[config.mk]
export PLATFORM = ihp-sg13g2
export DESIGN_NAME = state_bank
export DESIGN_NICKNAME = d
export VERILOG_FILES = /design/src/rtl/state_bank.sv
export SDC_FILE = /design/constraint.sdc
export NUM_CORES = 1
export LEC_CHECK = 0
export BUFFER_PORTS_ARGS = -buffer_cell sg13g2_buf_2
export CORE_MARGIN = 30
export CORE_UTILIZATION = 30
export DETAILED_ROUTE_END_ITERATION = 10
export PLACE_DENSITY = 0.52
export SLEW_MARGIN = 30
export SYNTH_ARGS = -nofsm -noshare
export SYNTH_HDL_FRONTEND = slang
export SYNTH_SLANG_ARGS = --single-unit
[constraint.sdc]
create_clock -name clk -period 0.98 [get_ports clk]
set_input_delay 0.245 -clock clk [delete_from_list [all_inputs] [get_ports clk]]
set_output_delay 0.245 -clock clk [all_outputs]
set_load 0.01 [all_outputs]
[src/rtl/state_bank.sv]
// state_bank: DEPTH addressable W-bit state words with a write channel, a read-request channel
// and a registered, backpressured read-response channel.
module state_bank #(
    parameter int          W      = 16,
    parameter int          DEPTH  = 4,
    parameter logic [W-1:0] INIT  = '0,
    parameter int          BYPASS = 1,
    parameter int          ADDR_W = (DEPTH > 1) ? $clog2(DEPTH) : 1
) (
    input  logic                clk,
    input  logic                rst,
    input  logic                din_valid_i,
    output logic                din_ready_o,
    input  logic [ADDR_W+W-1:0] din_data_i,
    input  logic                rd_valid_i,
    output logic                rd_ready_o,
    input  logic [ADDR_W-1:0]   rd_data_i,
    output logic                dout_valid_o,
    input  logic                dout_ready_i,
    output logic [W-1:0]        dout_data_o
);
    logic [W-1:0]      mem_q [DEPTH];
    logic [W-1:0]      mem_d [DEPTH];
    logic              valid_q, valid_d;
    logic [W-1:0]      data_q, data_d;
    logic [ADDR_W-1:0] wr_addr, wr_idx;
    logic [W-1:0]      wr_val, rd_val;
    logic              wr_ok, rd_ok, rd_acc;

    assign wr_addr = din_data_i[ADDR_W+W-1:W];
    assign wr_val  = din_data_i[W-1:0];
    // A single-entry bank ignores the address field on writes.
    assign wr_idx  = (DEPTH == 1) ? '0 : wr_addr;
    assign wr_ok   = (DEPTH == 1) || (int'(wr_addr) < DEPTH);
    assign rd_ok   = int'(rd_data_i) < DEPTH;

    assign din_ready_o  = 1'b1;
    assign rd_ready_o   = rst && (!valid_q || dout_ready_i);
    assign rd_acc       = rd_valid_i && rd_ready_o;
    assign dout_valid_o = valid_q;
    assign dout_data_o  = data_q;

    assign rd_val = !rd_ok ? INIT :
                    (BYPASS != 0 && din_valid_i && wr_ok && wr_idx == rd_data_i) ? wr_val :
                    mem_q[rd_data_i];

    always_comb begin
        mem_d = mem_q;
        if (din_valid_i && wr_ok) mem_d[wr_idx] = wr_val;
        valid_d = rd_acc ? 1'b1 : (dout_ready_i ? 1'b0 : valid_q);
        data_d  = rd_acc ? rd_val : data_q;
    end

    always_ff @(posedge clk or negedge rst) begin
        if (!rst) begin
            for (int i = 0; i < DEPTH; i++) mem_q[i] <= INIT;
            valid_q <= 1'b0;
            data_q  <= INIT;
        end else begin
            mem_q   <= mem_d;
            valid_q <= valid_d;
            data_q  <= data_d;
        end
    end
endmodule

==> summary.txt, run 1 <==
Run status
  – Status: finished, violations left
  – Failing checks: max-fanout violations

Setup path
  – Startpoint Class: flip-flop
  – Crit-path max FO: 2
  – Required time worst endpoint: 730 ps
  – WS Path Type: flip-flop to output port
  – Worst setup EP type: output port
  – Crit path arrival time: a little over 700 ps

Clock tree
  – CTS sink cnt: between 80 and 90
  – CTS H-tree lvls: 4
  – CTS tree: built
  – Clock transition at the registers of the reported paths: around 30 ps
  – Maximum root-to-sink buffer count: 2
  – Total CTS buffers: 17
  – Clk Latency, worst-skew pair: around 300 ps
  – CTS root buf: buf_8

Pwr
  – Lkg Pwr: between 900 and 1000 nW
  – Total power: a little over 0.01 W
  – Pwr Density: 1190 mW/mm^2
  – Worst vdd ir: around 17 mV

Final layout
  – Commonest non-fill, non-tap cells in the layout: dfrbpq_1, mux2_1, buf_2, inv_1, buf_1
  – Commonest non-fill, non-tap cell in the layout: dfrbpq_1
  – Final core occ: between 30% and 40%
  – Design Area, Final: 0.00856 sq mm
  – Diodes inserted: 0
  – Nets: between 300 and 400
  – Area growth, synth to finish: 26.2%
  – Fraction of layout cells with a size suffix above 1: 30.1%

Global route
  – Antenna violations before repair: 0
  – GR Util Metal4: 0%
  – Metal3 Track Usage GR: between 6 and 7%
  – Global-route wire length before repair: 20.0 mm
  – Vias in the first global route: between 2000 and 3000
  – Total grt overflow: 0
  – Largest net degree at the start of global routing: 17
  – GR Util Metal2: about a tenth
  – GR peak layer: Metal2
  – Global Route Usage Sum: under 10%

Yosys
  – Share of the synthesized area in the top cell type: about three fifths
  – Syn Inst Count: ~260
  – Synth unique cells: 21
  – Flops & latches, synth: slightly above 80
  – Ranking of synthesized cells by area: dfrbpq_1, mux2_1, mux4_1
  – Syn nets: about 280
  – Register area share after synthesis: 58.5%
  – Yosys warning count: 1
  – Cell taking the most area after synthesis: dfrbpq_1
  – Syn_area_per_cell: about 26 sq um
  – Synthesized cell area: roughly 0.0068 sq mm

Timing
  – Setup ws final: 11.1 ps
  – Slew HR: between 90 and 100%
  – Fmax: 1.03 GHz
  – Worst Skew: ~6.4 ps
  – Worst slew pin tran: about 250 ps
  – Final period util: between 90% and 100%
  – Final Hold Viols: 0
  – Fin. max-slew vios: 0
  – Period minus WS final: 969 ps
  – Pins over their fanout limit: 1
  – Final setup vio count: 0
  – RSZ-0062 raised after global routing: true

Placed design
  – Final HPWL DP: between 10 and 15 mm
  – Input/output buffers: between 40 and 50
  – Routability cong.: 0.482
  – DP Worst Slack: -125 ps
  – Area after DPL: roughly 0.0076 sq mm

Routing
  – Initial DRC count: 65
  – DR DRC count: 0
  – Routed vias/inst: 6.11
  – DR WL/cell: 35.0 um
  – Antenna-violating nets left: 0
  – Total wire length: 13.3 mm
  – Vias: 2317
  – Drt first pass iters: 4

Floorplanning
  – Num ports: 44
  – Initial Util: between 30% and 40%
  – DIE AREA: 0.0443 sq mm
  – Die width: 210 um
  – Row count: 39
  – Die span in y: approximately 210 um
  – Tap cell count: 0
  – Core area: about 0.022 sq mm

Run
  – Maximum Capacitance Violations: 0

Hold path
  – HP Class: input port to flip-flop
==> sequential cells by signal, summed over array words and instances, names as in the netlist <==
signal	cells
mem_q	64
dout_data_o	16
dout_valid_o	1
==> where the power goes <==
group          internal, W  switching [W]
clock              0.00249        0.00112
combinational     0.000689       0.000457
sequential         0.00524       0.000217
==> timing repair <==
action                                  in CTS  in global routing
gates resized for setup                      0                  5
endpoints found under the hold margin        0                  0
pin swaps                                    1                  3
endpoints found under the setup margin       1                 16
setup buffers                                3                  3
hold buffers                                 0                  0
cloned                                       0                  0
==> through the flow <==
step | instances | setup TNS, ps | hold WS (ps)
global route | 379 | -91.2 | 153
floorplan | 259 | 0 | 299
finish | 379 | 0 | 175
detailed placement | 343 | -4760 | 289
global placement | 343 | -3950 | 290
CTS | 377 | 0 | 160
==> synth_stat cells, drive strengths merged <==
master and count:
a21oi 16, a22oi 16, and2 1, and3 1, buf 19, dfrbpq 81
inv 18, mux2 64, mux4 16, nand2 17, nand2b 1, nand3 4
nor3 2, tiehi 1, xnor2 2
==> cell families after synthesis <==
kind of cell | synth area share, %
buf+inv | 6.10
mux | 26.1
flops | 58.5
compound gates | 5.50
other cells | 0.107
xor+xnor | 0.428
simple gates | 3.29
==> metal layers <==
layer   wire [um]  part of all wire (%)
Metal2       7580                    57
Metal3       5680                    43
Metal4         22                  0.17
Metal5          0                     0
==> critical path, stage by stage (launching register included) <==
cell	delay (ps)
dfrbpq_1	180
nand2b_1	70
and2_1	90
buf_2	90
==> area by class of cell <==
cell class              instances  area [sq um]
flip-flops and latches         81          3970
tie cells                       1          7.26
clock buffers                  17           749
clock inverters                15          81.6
inverters                      18           102
multi-input cells             140          2400
repair buffers                107          1250
fillers                      1326         13500
==> worst paths after layout <==
path                                             from                          to  slack (ps)  cells after the start
min reg2reg                dout_data_o[0]$_DFFE_PN0P_  dout_data_o[0]$_DFFE_PN0P_         290                      2
min in group asynchronous                         rst       mem_q[26]$_DFFE_PN0P_         260                      2
max reg2reg                  dout_valid_o$_DFFE_PN0P_  dout_data_o[2]$_DFFE_PN0P_          60                      7
max in group asynchronous                         rst       mem_q[40]$_DFFE_PN0P_         340                      4
min                                    din_data_i[14]       mem_q[14]$_DFFE_PN0P_         170                      2
max                          dout_valid_o$_DFFE_PN0P_                  rd_ready_o          10                      3
Power figures use the tool's default switching activity.
==> run 2, diff against run 1 <==
Settings changed: CORE_ASPECT_RATIO set to 0.75.
==> summary.txt, run 2 (same netlist as run 1, synthesis figures left out) <==
Run status
  – Status: finished, violations left (unchanged)
  – Failing checks: max-fanout violations (unchanged)

Placed design
  – Area after DPL: 0.00745 sq mm (was 0.00765 sq mm)
  – Input/output buffers: 42 (unchanged)
  – Routability cong.: 0.490 (was 0.482)
  – Final HPWL DP: 9.37 mm (was 10.1 mm)

Routing
  – Initial DRC count: 96 (was 65)
  – Routed vias/inst: 6.30 (was 6.11)
  – Total wire length: 12.4 mm (was 13.3 mm)
  – DR WL/cell: 34.1 um (was 35.0 um)
  – Drt first pass iters: 4 (unchanged)
  – DR DRC count: 0 (unchanged)
  – Vias: 2281 (was 2317)
  – Antenna-violating nets left: 0 (unchanged)

Global route
  – Vias in the first global route: 2611 (was 2604)
  – Antenna violations before repair: 0 (unchanged)
  – Total grt overflow: 0 (unchanged)
  – Global-route wire length before repair: 19.1 mm (was 20.0 mm)
  – Global Route Usage Sum: 3.90% (was 4.13%)
  – Largest net degree at the start of global routing: 17 (unchanged)

Final layout
  – Reg with most FFs: mem_q (unchanged)
  – Commonest non-fill, non-tap cell in the layout: dfrbpq_1 (unchanged)
  – Nets: 374 (was 391)
  – Area growth, synth to finish: 22.4% (was 26.2%)
  – Design Area, Final: 0.00830 sq mm (was 0.00856 sq mm)
  – Commonest non-fill, non-tap cells in the layout: dfrbpq_1, mux2_1, buf_2, inv_1, nand2_1 (was dfrbpq_1, mux2_1, buf_2, inv_1, buf_1)
  – Largest register FFs: 64 (unchanged)
  – Fraction of layout cells with a size suffix above 1: 29.8% (was 30.1%)
  – Diodes inserted: 0 (unchanged)

Run
  – Maximum Capacitance Violations: 0 (unchanged)

Setup path
  – RR Startpoint: dout_valid_o$_DFFE_PN0P_ (unchanged)
  – Worst setup EP type: output port (unchanged)
  – WS Path Type: flip-flop to output port (unchanged)
  – Slowest CP cell: dfrbpq_2 (was dfrbpq_1)
  – Crit path arrival time: 720 ps (about the same)
  – Required time worst endpoint: 730 ps (about the same)
  – Buf/Inv on CP: 1 (unchanged)
  – Setup crit start: dout_valid_o$_DFFE_PN0P_ (unchanged)
  – Crit-path max FO: 2 (unchanged)
  – Startpoint Class: flip-flop (unchanged)
  – Worst-path cell chain: nand2b_1 > and2_1 > buf_2 (unchanged)
  – CP delay by family, top: flip-flops (unchanged)
  – Maximum single-stage delay on the critical path: 180 ps (about the same)

Pwr
  – Clock network power share: 35.4% (was 35.3%)
  – Sequential Power Share: 53.8% (was 53.5%)
  – Comb pwr share: 10.7% (was 11.2%)
  – Pwr Density: 1220 mW/mm^2 (was 1190 mW/mm^2)
  – Int Pwr: 0.00838 W (was 0.00842 W)
  – P_sw: 0.00175 W (was 0.00179 W)
  – Lkg Pwr: 944 nW (was 919 nW)
  – Sw Ratio: 17.3% (was 17.6%)
  – Worst vdd ir: 10.3 mV (was 17.4 mV)

Timing
  – Final setup vio count: 0 (unchanged)
  – Pins over their fanout limit: 1 (unchanged)
  – Fmax: 1.04 GHz (was 1.03 GHz)
  – Period minus WS final: 965 ps (was 969 ps)
  – Final Hold Slack: 174 ps (was 175 ps)
  – Slew HR: 90.9% (was 90.2%)
  – RSZ-0062 raised after global routing: true (unchanged)
  – Worst slew pin tran: 228 ps (was 245 ps)
  – Final Hold Viols: 0 (unchanged)
  – Worst Skew: 3.58 ps (was 6.45 ps)
  – Fin. max-slew vios: 0 (unchanged)
  – Final period util: 98.5% (was 98.9%)

Clock tree
  – Total CTS buffers: 17 (unchanged)
  – CTS H-tree lvls: 4 (unchanged)
  – CTS Hold Bufs: 0 (unchanged)
  – Maximum root-to-sink buffer count: 2 (unchanged)
  – Clk Latency, worst-skew pair: 300 ps (about the same)
  – CTS tree: built (unchanged)
  – CTS root buf: buf_8 (unchanged)
  – CTS sink cnt: 81 (unchanged)
  – Clock transition at the registers of the reported paths: 30 ps (about the same)

Floorplanning
  – Tap cell count: 0 (unchanged)
  – Row count: 34 (was 39)
  – Core area: 0.0223 sq mm (was 0.0221 sq mm)
  – Die width: 234 um (was 210 um)
  – Initial Util: 30.5% (was 30.7%)
  – Num ports: 44 (unchanged)
  – DIE AREA: 0.0445 sq mm (was 0.0443 sq mm)
  – Die span in y: 190 um (was 210 um)

Hold path
  – HP Class: input port to flip-flop (unchanged)
  – Hold path start: din_data_i[0] (was din_data_i[14])
## run 2: changes by cell type in the layout (fill, tap and decap cells not counted)
| cell | previous run | this run |
|---|---|---|
| dfrbpq_1 | 81 | 80 |
| buf_2 | 57 | 53 |
| buf_4 | 11 | 14 |
| buf_8 | 12 | 10 |
| a21oi_2 | 11 | 10 |
| dfrbpq_2 | 0 | 1 |
| a21oi_1 | 5 | 6 |
| buf_1 | 25 | 14 |
| buf_16 | 19 | 16 |
## run 2: worst register-to-register path: cells and delay by family, from the launching register on
kind / cells / stage delay, ps
buf+inv: 3 / 310
flops: 1 / 180
simple gates: 2 / 150
compound gates: 2 / 110
## run 2: worst paths after layout
path	cells after the start	endpoint	slack, ps
min in group asynchronous	3	dout_data_o[5]$_DFFE_PN0P_	390
setup reg to reg	7	dout_data_o[4]$_DFFE_PN0P_	90
max in group asynchronous	4	mem_q[38]$_DFFE_PN0P_	340
setup / recovery	3	rd_ready_o	10
hold reg to reg	2	dout_data_o[7]$_DFFE_PN0P_	290
hold / removal	2	mem_q[32]$_DFFE_PN0P_	170
## run 2: what timing repair did
item                                   CTS  global route
pin swaps                                0             1
resized for setup                        0             4
setup buffers                            1             1
endpoints found under the hold margin    0             0
setup endpoints to repair                1            11
## run 2: area by class of cell
class / instances / area [sq um]
clock inverters: 15 / 81.6
flip-flops and latches: 81 / 3970
multi-input cells: 140 / 2400
repair buffers: 90 / 998
inverters: 18 / 102
clock buffers: 17 / 749
tie cells: 1 / 7.26
fillers: 1344 / 14000
## run 2: routing by layer
metal | track usage [%] | wire, um | vias up
Metal3 | 6.53 | 5830 | 12
Metal5 | 0 | 0 | -
Metal1 | - | - | 1216
Metal4 | 0 | 74 | 0
Metal2 | 9.37 | 6460 | 1053
## run 2: power by group through the flow
stage / registers (W) / clock network (W) / logic (W)
2_1_floorplan: 0.00545 / 0 / 0.000668
3_3_place_gp: 0.00548 / 0 / 0.00110
3_5_place_dp: 0.00549 / 0 / 0.00110
4_1_cts: 0.00546 / 0.00365 / 0.00111
5_1_grt: 0.00550 / 0.00378 / 0.00120
6_report: 0.00545 / 0.00359 / 0.00109
## run 2: through the flow
| step | total power, W | util [%] | instances | TNS (ps) | setup WS (ps) |
|---|---|---|---|---|---|
| floorplan | 0.00612 | - | 259 | 0 | 36.4 |
| global placement | 0.00658 | 33.5 | 329 | -1840 | -44.1 |
| detailed placement | 0.00659 | 33.5 | 329 | -1390 | -58.9 |
| CTS | 0.0102 | 37.2 | 361 | -21.9 | -21.9 |
| global route | 0.0105 | 37.3 | 362 | -43.8 | -43.8 |
| finish | 0.0101 | 37.3 | 362 | 0 | 14.6 |
==> run 3, diff against run 2 <==
Settings changed: CAP_MARGIN set to 20, PLACE_DENSITY 0.52 to unset.
==> summary.txt, run 3 (same netlist as run 1, synthesis figures left out) <==
Timing
  – Final Hold Viols: 0 (unchanged)
  – Setup ws final: -54.5 ps (was 14.6 ps)
  – Final setup vio count: 1 (was 0)
  – Pins over their fanout limit: 1 (unchanged)
  – Worst slew pin tran: 231 ps (was 228 ps)
  – Slew HR: 90.8% (was 90.9%)
  – Final Hold Slack: 176 ps (was 174 ps)
  – RSZ-0062 raised after global routing: true (unchanged)
  – Period minus WS final: 1030 ps (was 965 ps)
  – Worst Skew: 2.87 ps (was 3.58 ps)
  – Final period util: 106% (was 98.5%)
  – Fmax: 0.967 GHz (was 1.04 GHz)
  – Fin. max-slew vios: 0 (unchanged)

Final layout
  – Non-filler cells, final: 375 (was 362)
  – Commonest non-fill, non-tap cell in the layout: dfrbpq_1 (unchanged)
  – Commonest non-fill, non-tap cells in the layout: dfrbpq_1, mux2_1, buf_2, inv_1, buf_1 (was dfrbpq_1, mux2_1, buf_2, inv_1, nand2_1)
  – Largest register FFs: 64 (unchanged)
  – Fraction of layout cells with a size suffix above 1: 30.1% (was 29.8%)
  – Reg with most FFs: mem_q (unchanged)
  – Area growth, synth to finish: 24.6% (was 22.4%)
  – Diodes inserted: 0 (unchanged)
  – Nets: 387 (was 374)

Routing
  – Routed vias/inst: 6.18 (was 6.30)
  – Wl on Metal2: 6.90 mm (was 6.46 mm)
  – Drt first pass iters: 4 (unchanged)
  – Metal3 WL: 6.14 mm (was 5.83 mm)
  – Top layer in use: Metal4 (unchanged)
  – Total wire length: 13.1 mm (was 12.4 mm)
  – Antenna-violating nets left: 0 (unchanged)
  – Initial DRC count: 92 (was 96)
  – DR WL/cell: 35.0 um (was 34.1 um)
  – DR DRC count: 0 (unchanged)
  – WL Metal4: 77 um (was 74 um)
  – Vias: 2319 (was 2281)

Hold path
  – Hold path depth: 3 (was 2)
  – HP Class: input port to flip-flop (unchanged)
  – Hold EP: dout_data_o[6]$_DFFE_PN0P_ (was mem_q[32]$_DFFE_PN0P_)
  – Hold path start: din_data_i[6] (was din_data_i[0])

Setup path
  – Crit-path max FO: 2 (unchanged)
  – Required time worst endpoint: 730 ps (about the same)
  – WS Path Type: flip-flop to output port (unchanged)
  – Crit path arrival time: 790 ps (was 720 ps)
  – RR Startpoint: dout_valid_o$_DFFE_PN0P_ (unchanged)
  – Worst reg-to-reg path cell count: 7 (unchanged)
  – Worst setup EP type: output port (unchanged)
  – Reg2reg end: dout_data_o[11]$_DFFE_PN0P_ (was dout_data_o[4]$_DFFE_PN0P_)
  – Startpoint Class: flip-flop (unchanged)
  – Register-to-register setup slack: 70 ps (was 90 ps)

Floorplanning
  – DIE AREA: 0.0445 sq mm (unchanged)
  – Tap cell count: 0 (unchanged)
  – Core area: 0.0223 sq mm (unchanged)
  – Initial Util: 30.5% (unchanged)
  – Row count: 34 (unchanged)
  – Die span in y: 190 um (unchanged)
  – Num ports: 44 (unchanged)
  – Die width: 234 um (unchanged)

Global route
  – Global Route Usage Sum: 4.11% (was 3.90%)
  – Largest net degree at the start of global routing: 17 (unchanged)
  – Global-route wire length before repair: 19.9 mm (was 19.1 mm)
  – Antenna violations before repair: 0 (unchanged)
  – Vias in the first global route: 2652 (was 2611)
  – Total grt overflow: 0 (unchanged)

Placed design
  – Final HPWL DP: 9.99 mm (was 9.37 mm)
  – Routability cong.: 0.492 (was 0.490)
  – Input/output buffers: 42 (unchanged)
  – Dpl cells: 338 (was 329)

Run status
  – Failing checks: max-fanout violations, negative setup slack (was max-fanout violations)
  – Status: finished, violations left (unchanged)

Clock tree
  – CTS sink cnt: 81 (unchanged)
  – Clk Latency, worst-skew pair: 300 ps (about the same)
  – Maximum root-to-sink buffer count: 2 (unchanged)
  – Total CTS buffers: 17 (unchanged)
  – CTS Hold Bufs: 0 (unchanged)
  – CTS H-tree lvls: 4 (unchanged)
  – CTS root buf: buf_8 (unchanged)
  – CTS tree: built (unchanged)
  – Clock transition at the registers of the reported paths: 30 ps (about the same)

Pwr
  – Pwr Density: 1200 mW/mm^2 (was 1220 mW/mm^2)
  – Lkg Pwr: 935 nW (was 944 nW)
  – Worst vdd ir: 12.2 mV (was 10.3 mV)

Run
  – Maximum Capacitance Violations: 0 (unchanged)
## run 3: cell count changes in the layout (fill, tap and decap cells not counted)
cell	before	now
buf_2	53	55
a21oi_1	6	5
buf_1	14	22
dfrbpq_2	1	0
dfrbpq_1	80	81
a21oi_2	10	11
buf_8	10	13
## run 3: final cells by class
type / count / area [sq um]
clock inverters: 15 / 81.6
fillers: 1336 / 13800
repair buffers: 103 / 1140
tie cells: 1 / 7.26
flip-flops and latches: 81 / 3970
inverters: 18 / 102
multi-input cells: 140 / 2400
clock buffers: 17 / 749
## run 3: timing repair
item / CTS / global route
gates resized for setup: 0 / 2
endpoints found under the setup margin: 1 / 16
setup buffers: 4 / 2
pin swaps: 0 / 2
## run 3: how the worst max path moves through the flow
stage | from | end | slack (ps) | depth (start not counted)
global route | dout_valid_o$_DFFE_PN0P_ | rd_ready_o | -110 | 4
CTS | dout_valid_o$_DFFE_PN0P_ | rd_ready_o | -60 | 4
floorplan | din_data_i[16] | mem_q[37]$_DFFE_PN0P_ | 40 | 4
detailed placement | din_data_i[16] | dout_data_o[9]$_DFFE_PN0P_ | -60 | 6
finish | dout_valid_o$_DFFE_PN0P_ | rd_ready_o | -50 | 4
global placement | din_data_i[17] | mem_q[44]$_DFFE_PN0P_ | -60 | 5
## run 3: where the power goes
part	internal (W)	switching [W]
registers	0.00524	0.000222
logic	0.000667	0.000456
clock network	0.00249	0.00111
total	0.00839	0.00178
## run 3: stage by stage
step | area [sq um] | utilization, % | TNS, ps | total power (W) | setup WS [ps]
finish | 8460 | 38.0 | -54.5 | 0.0102 | -54.5
global route | 8460 | 38.0 | -228 | 0.0105 | -111
CTS | 8440 | 37.9 | -64.6 | 0.0102 | -64.6
detailed placement | 7580 | 34.0 | -2020 | 0.00662 | -62.7
global placement | 7580 | 34.0 | -2220 | 0.00660 | -61.4
floorplan | 6790 | - | 0 | 0.00612 | 36.4
## run 3: per-layer routing
metal,track usage (%),vias up
Metal3,7.08,18
Metal2,9.63,1065
Metal4,0,0
Metal1,-,1236
Metal5,0,-
## run 3: worst max-delay path, cell delays in order, from the launching register on
cell and delay, ps:
dfrbpq_1 180, nand2b_1 70, buf_1 80, and2_1 70, buf_2 80
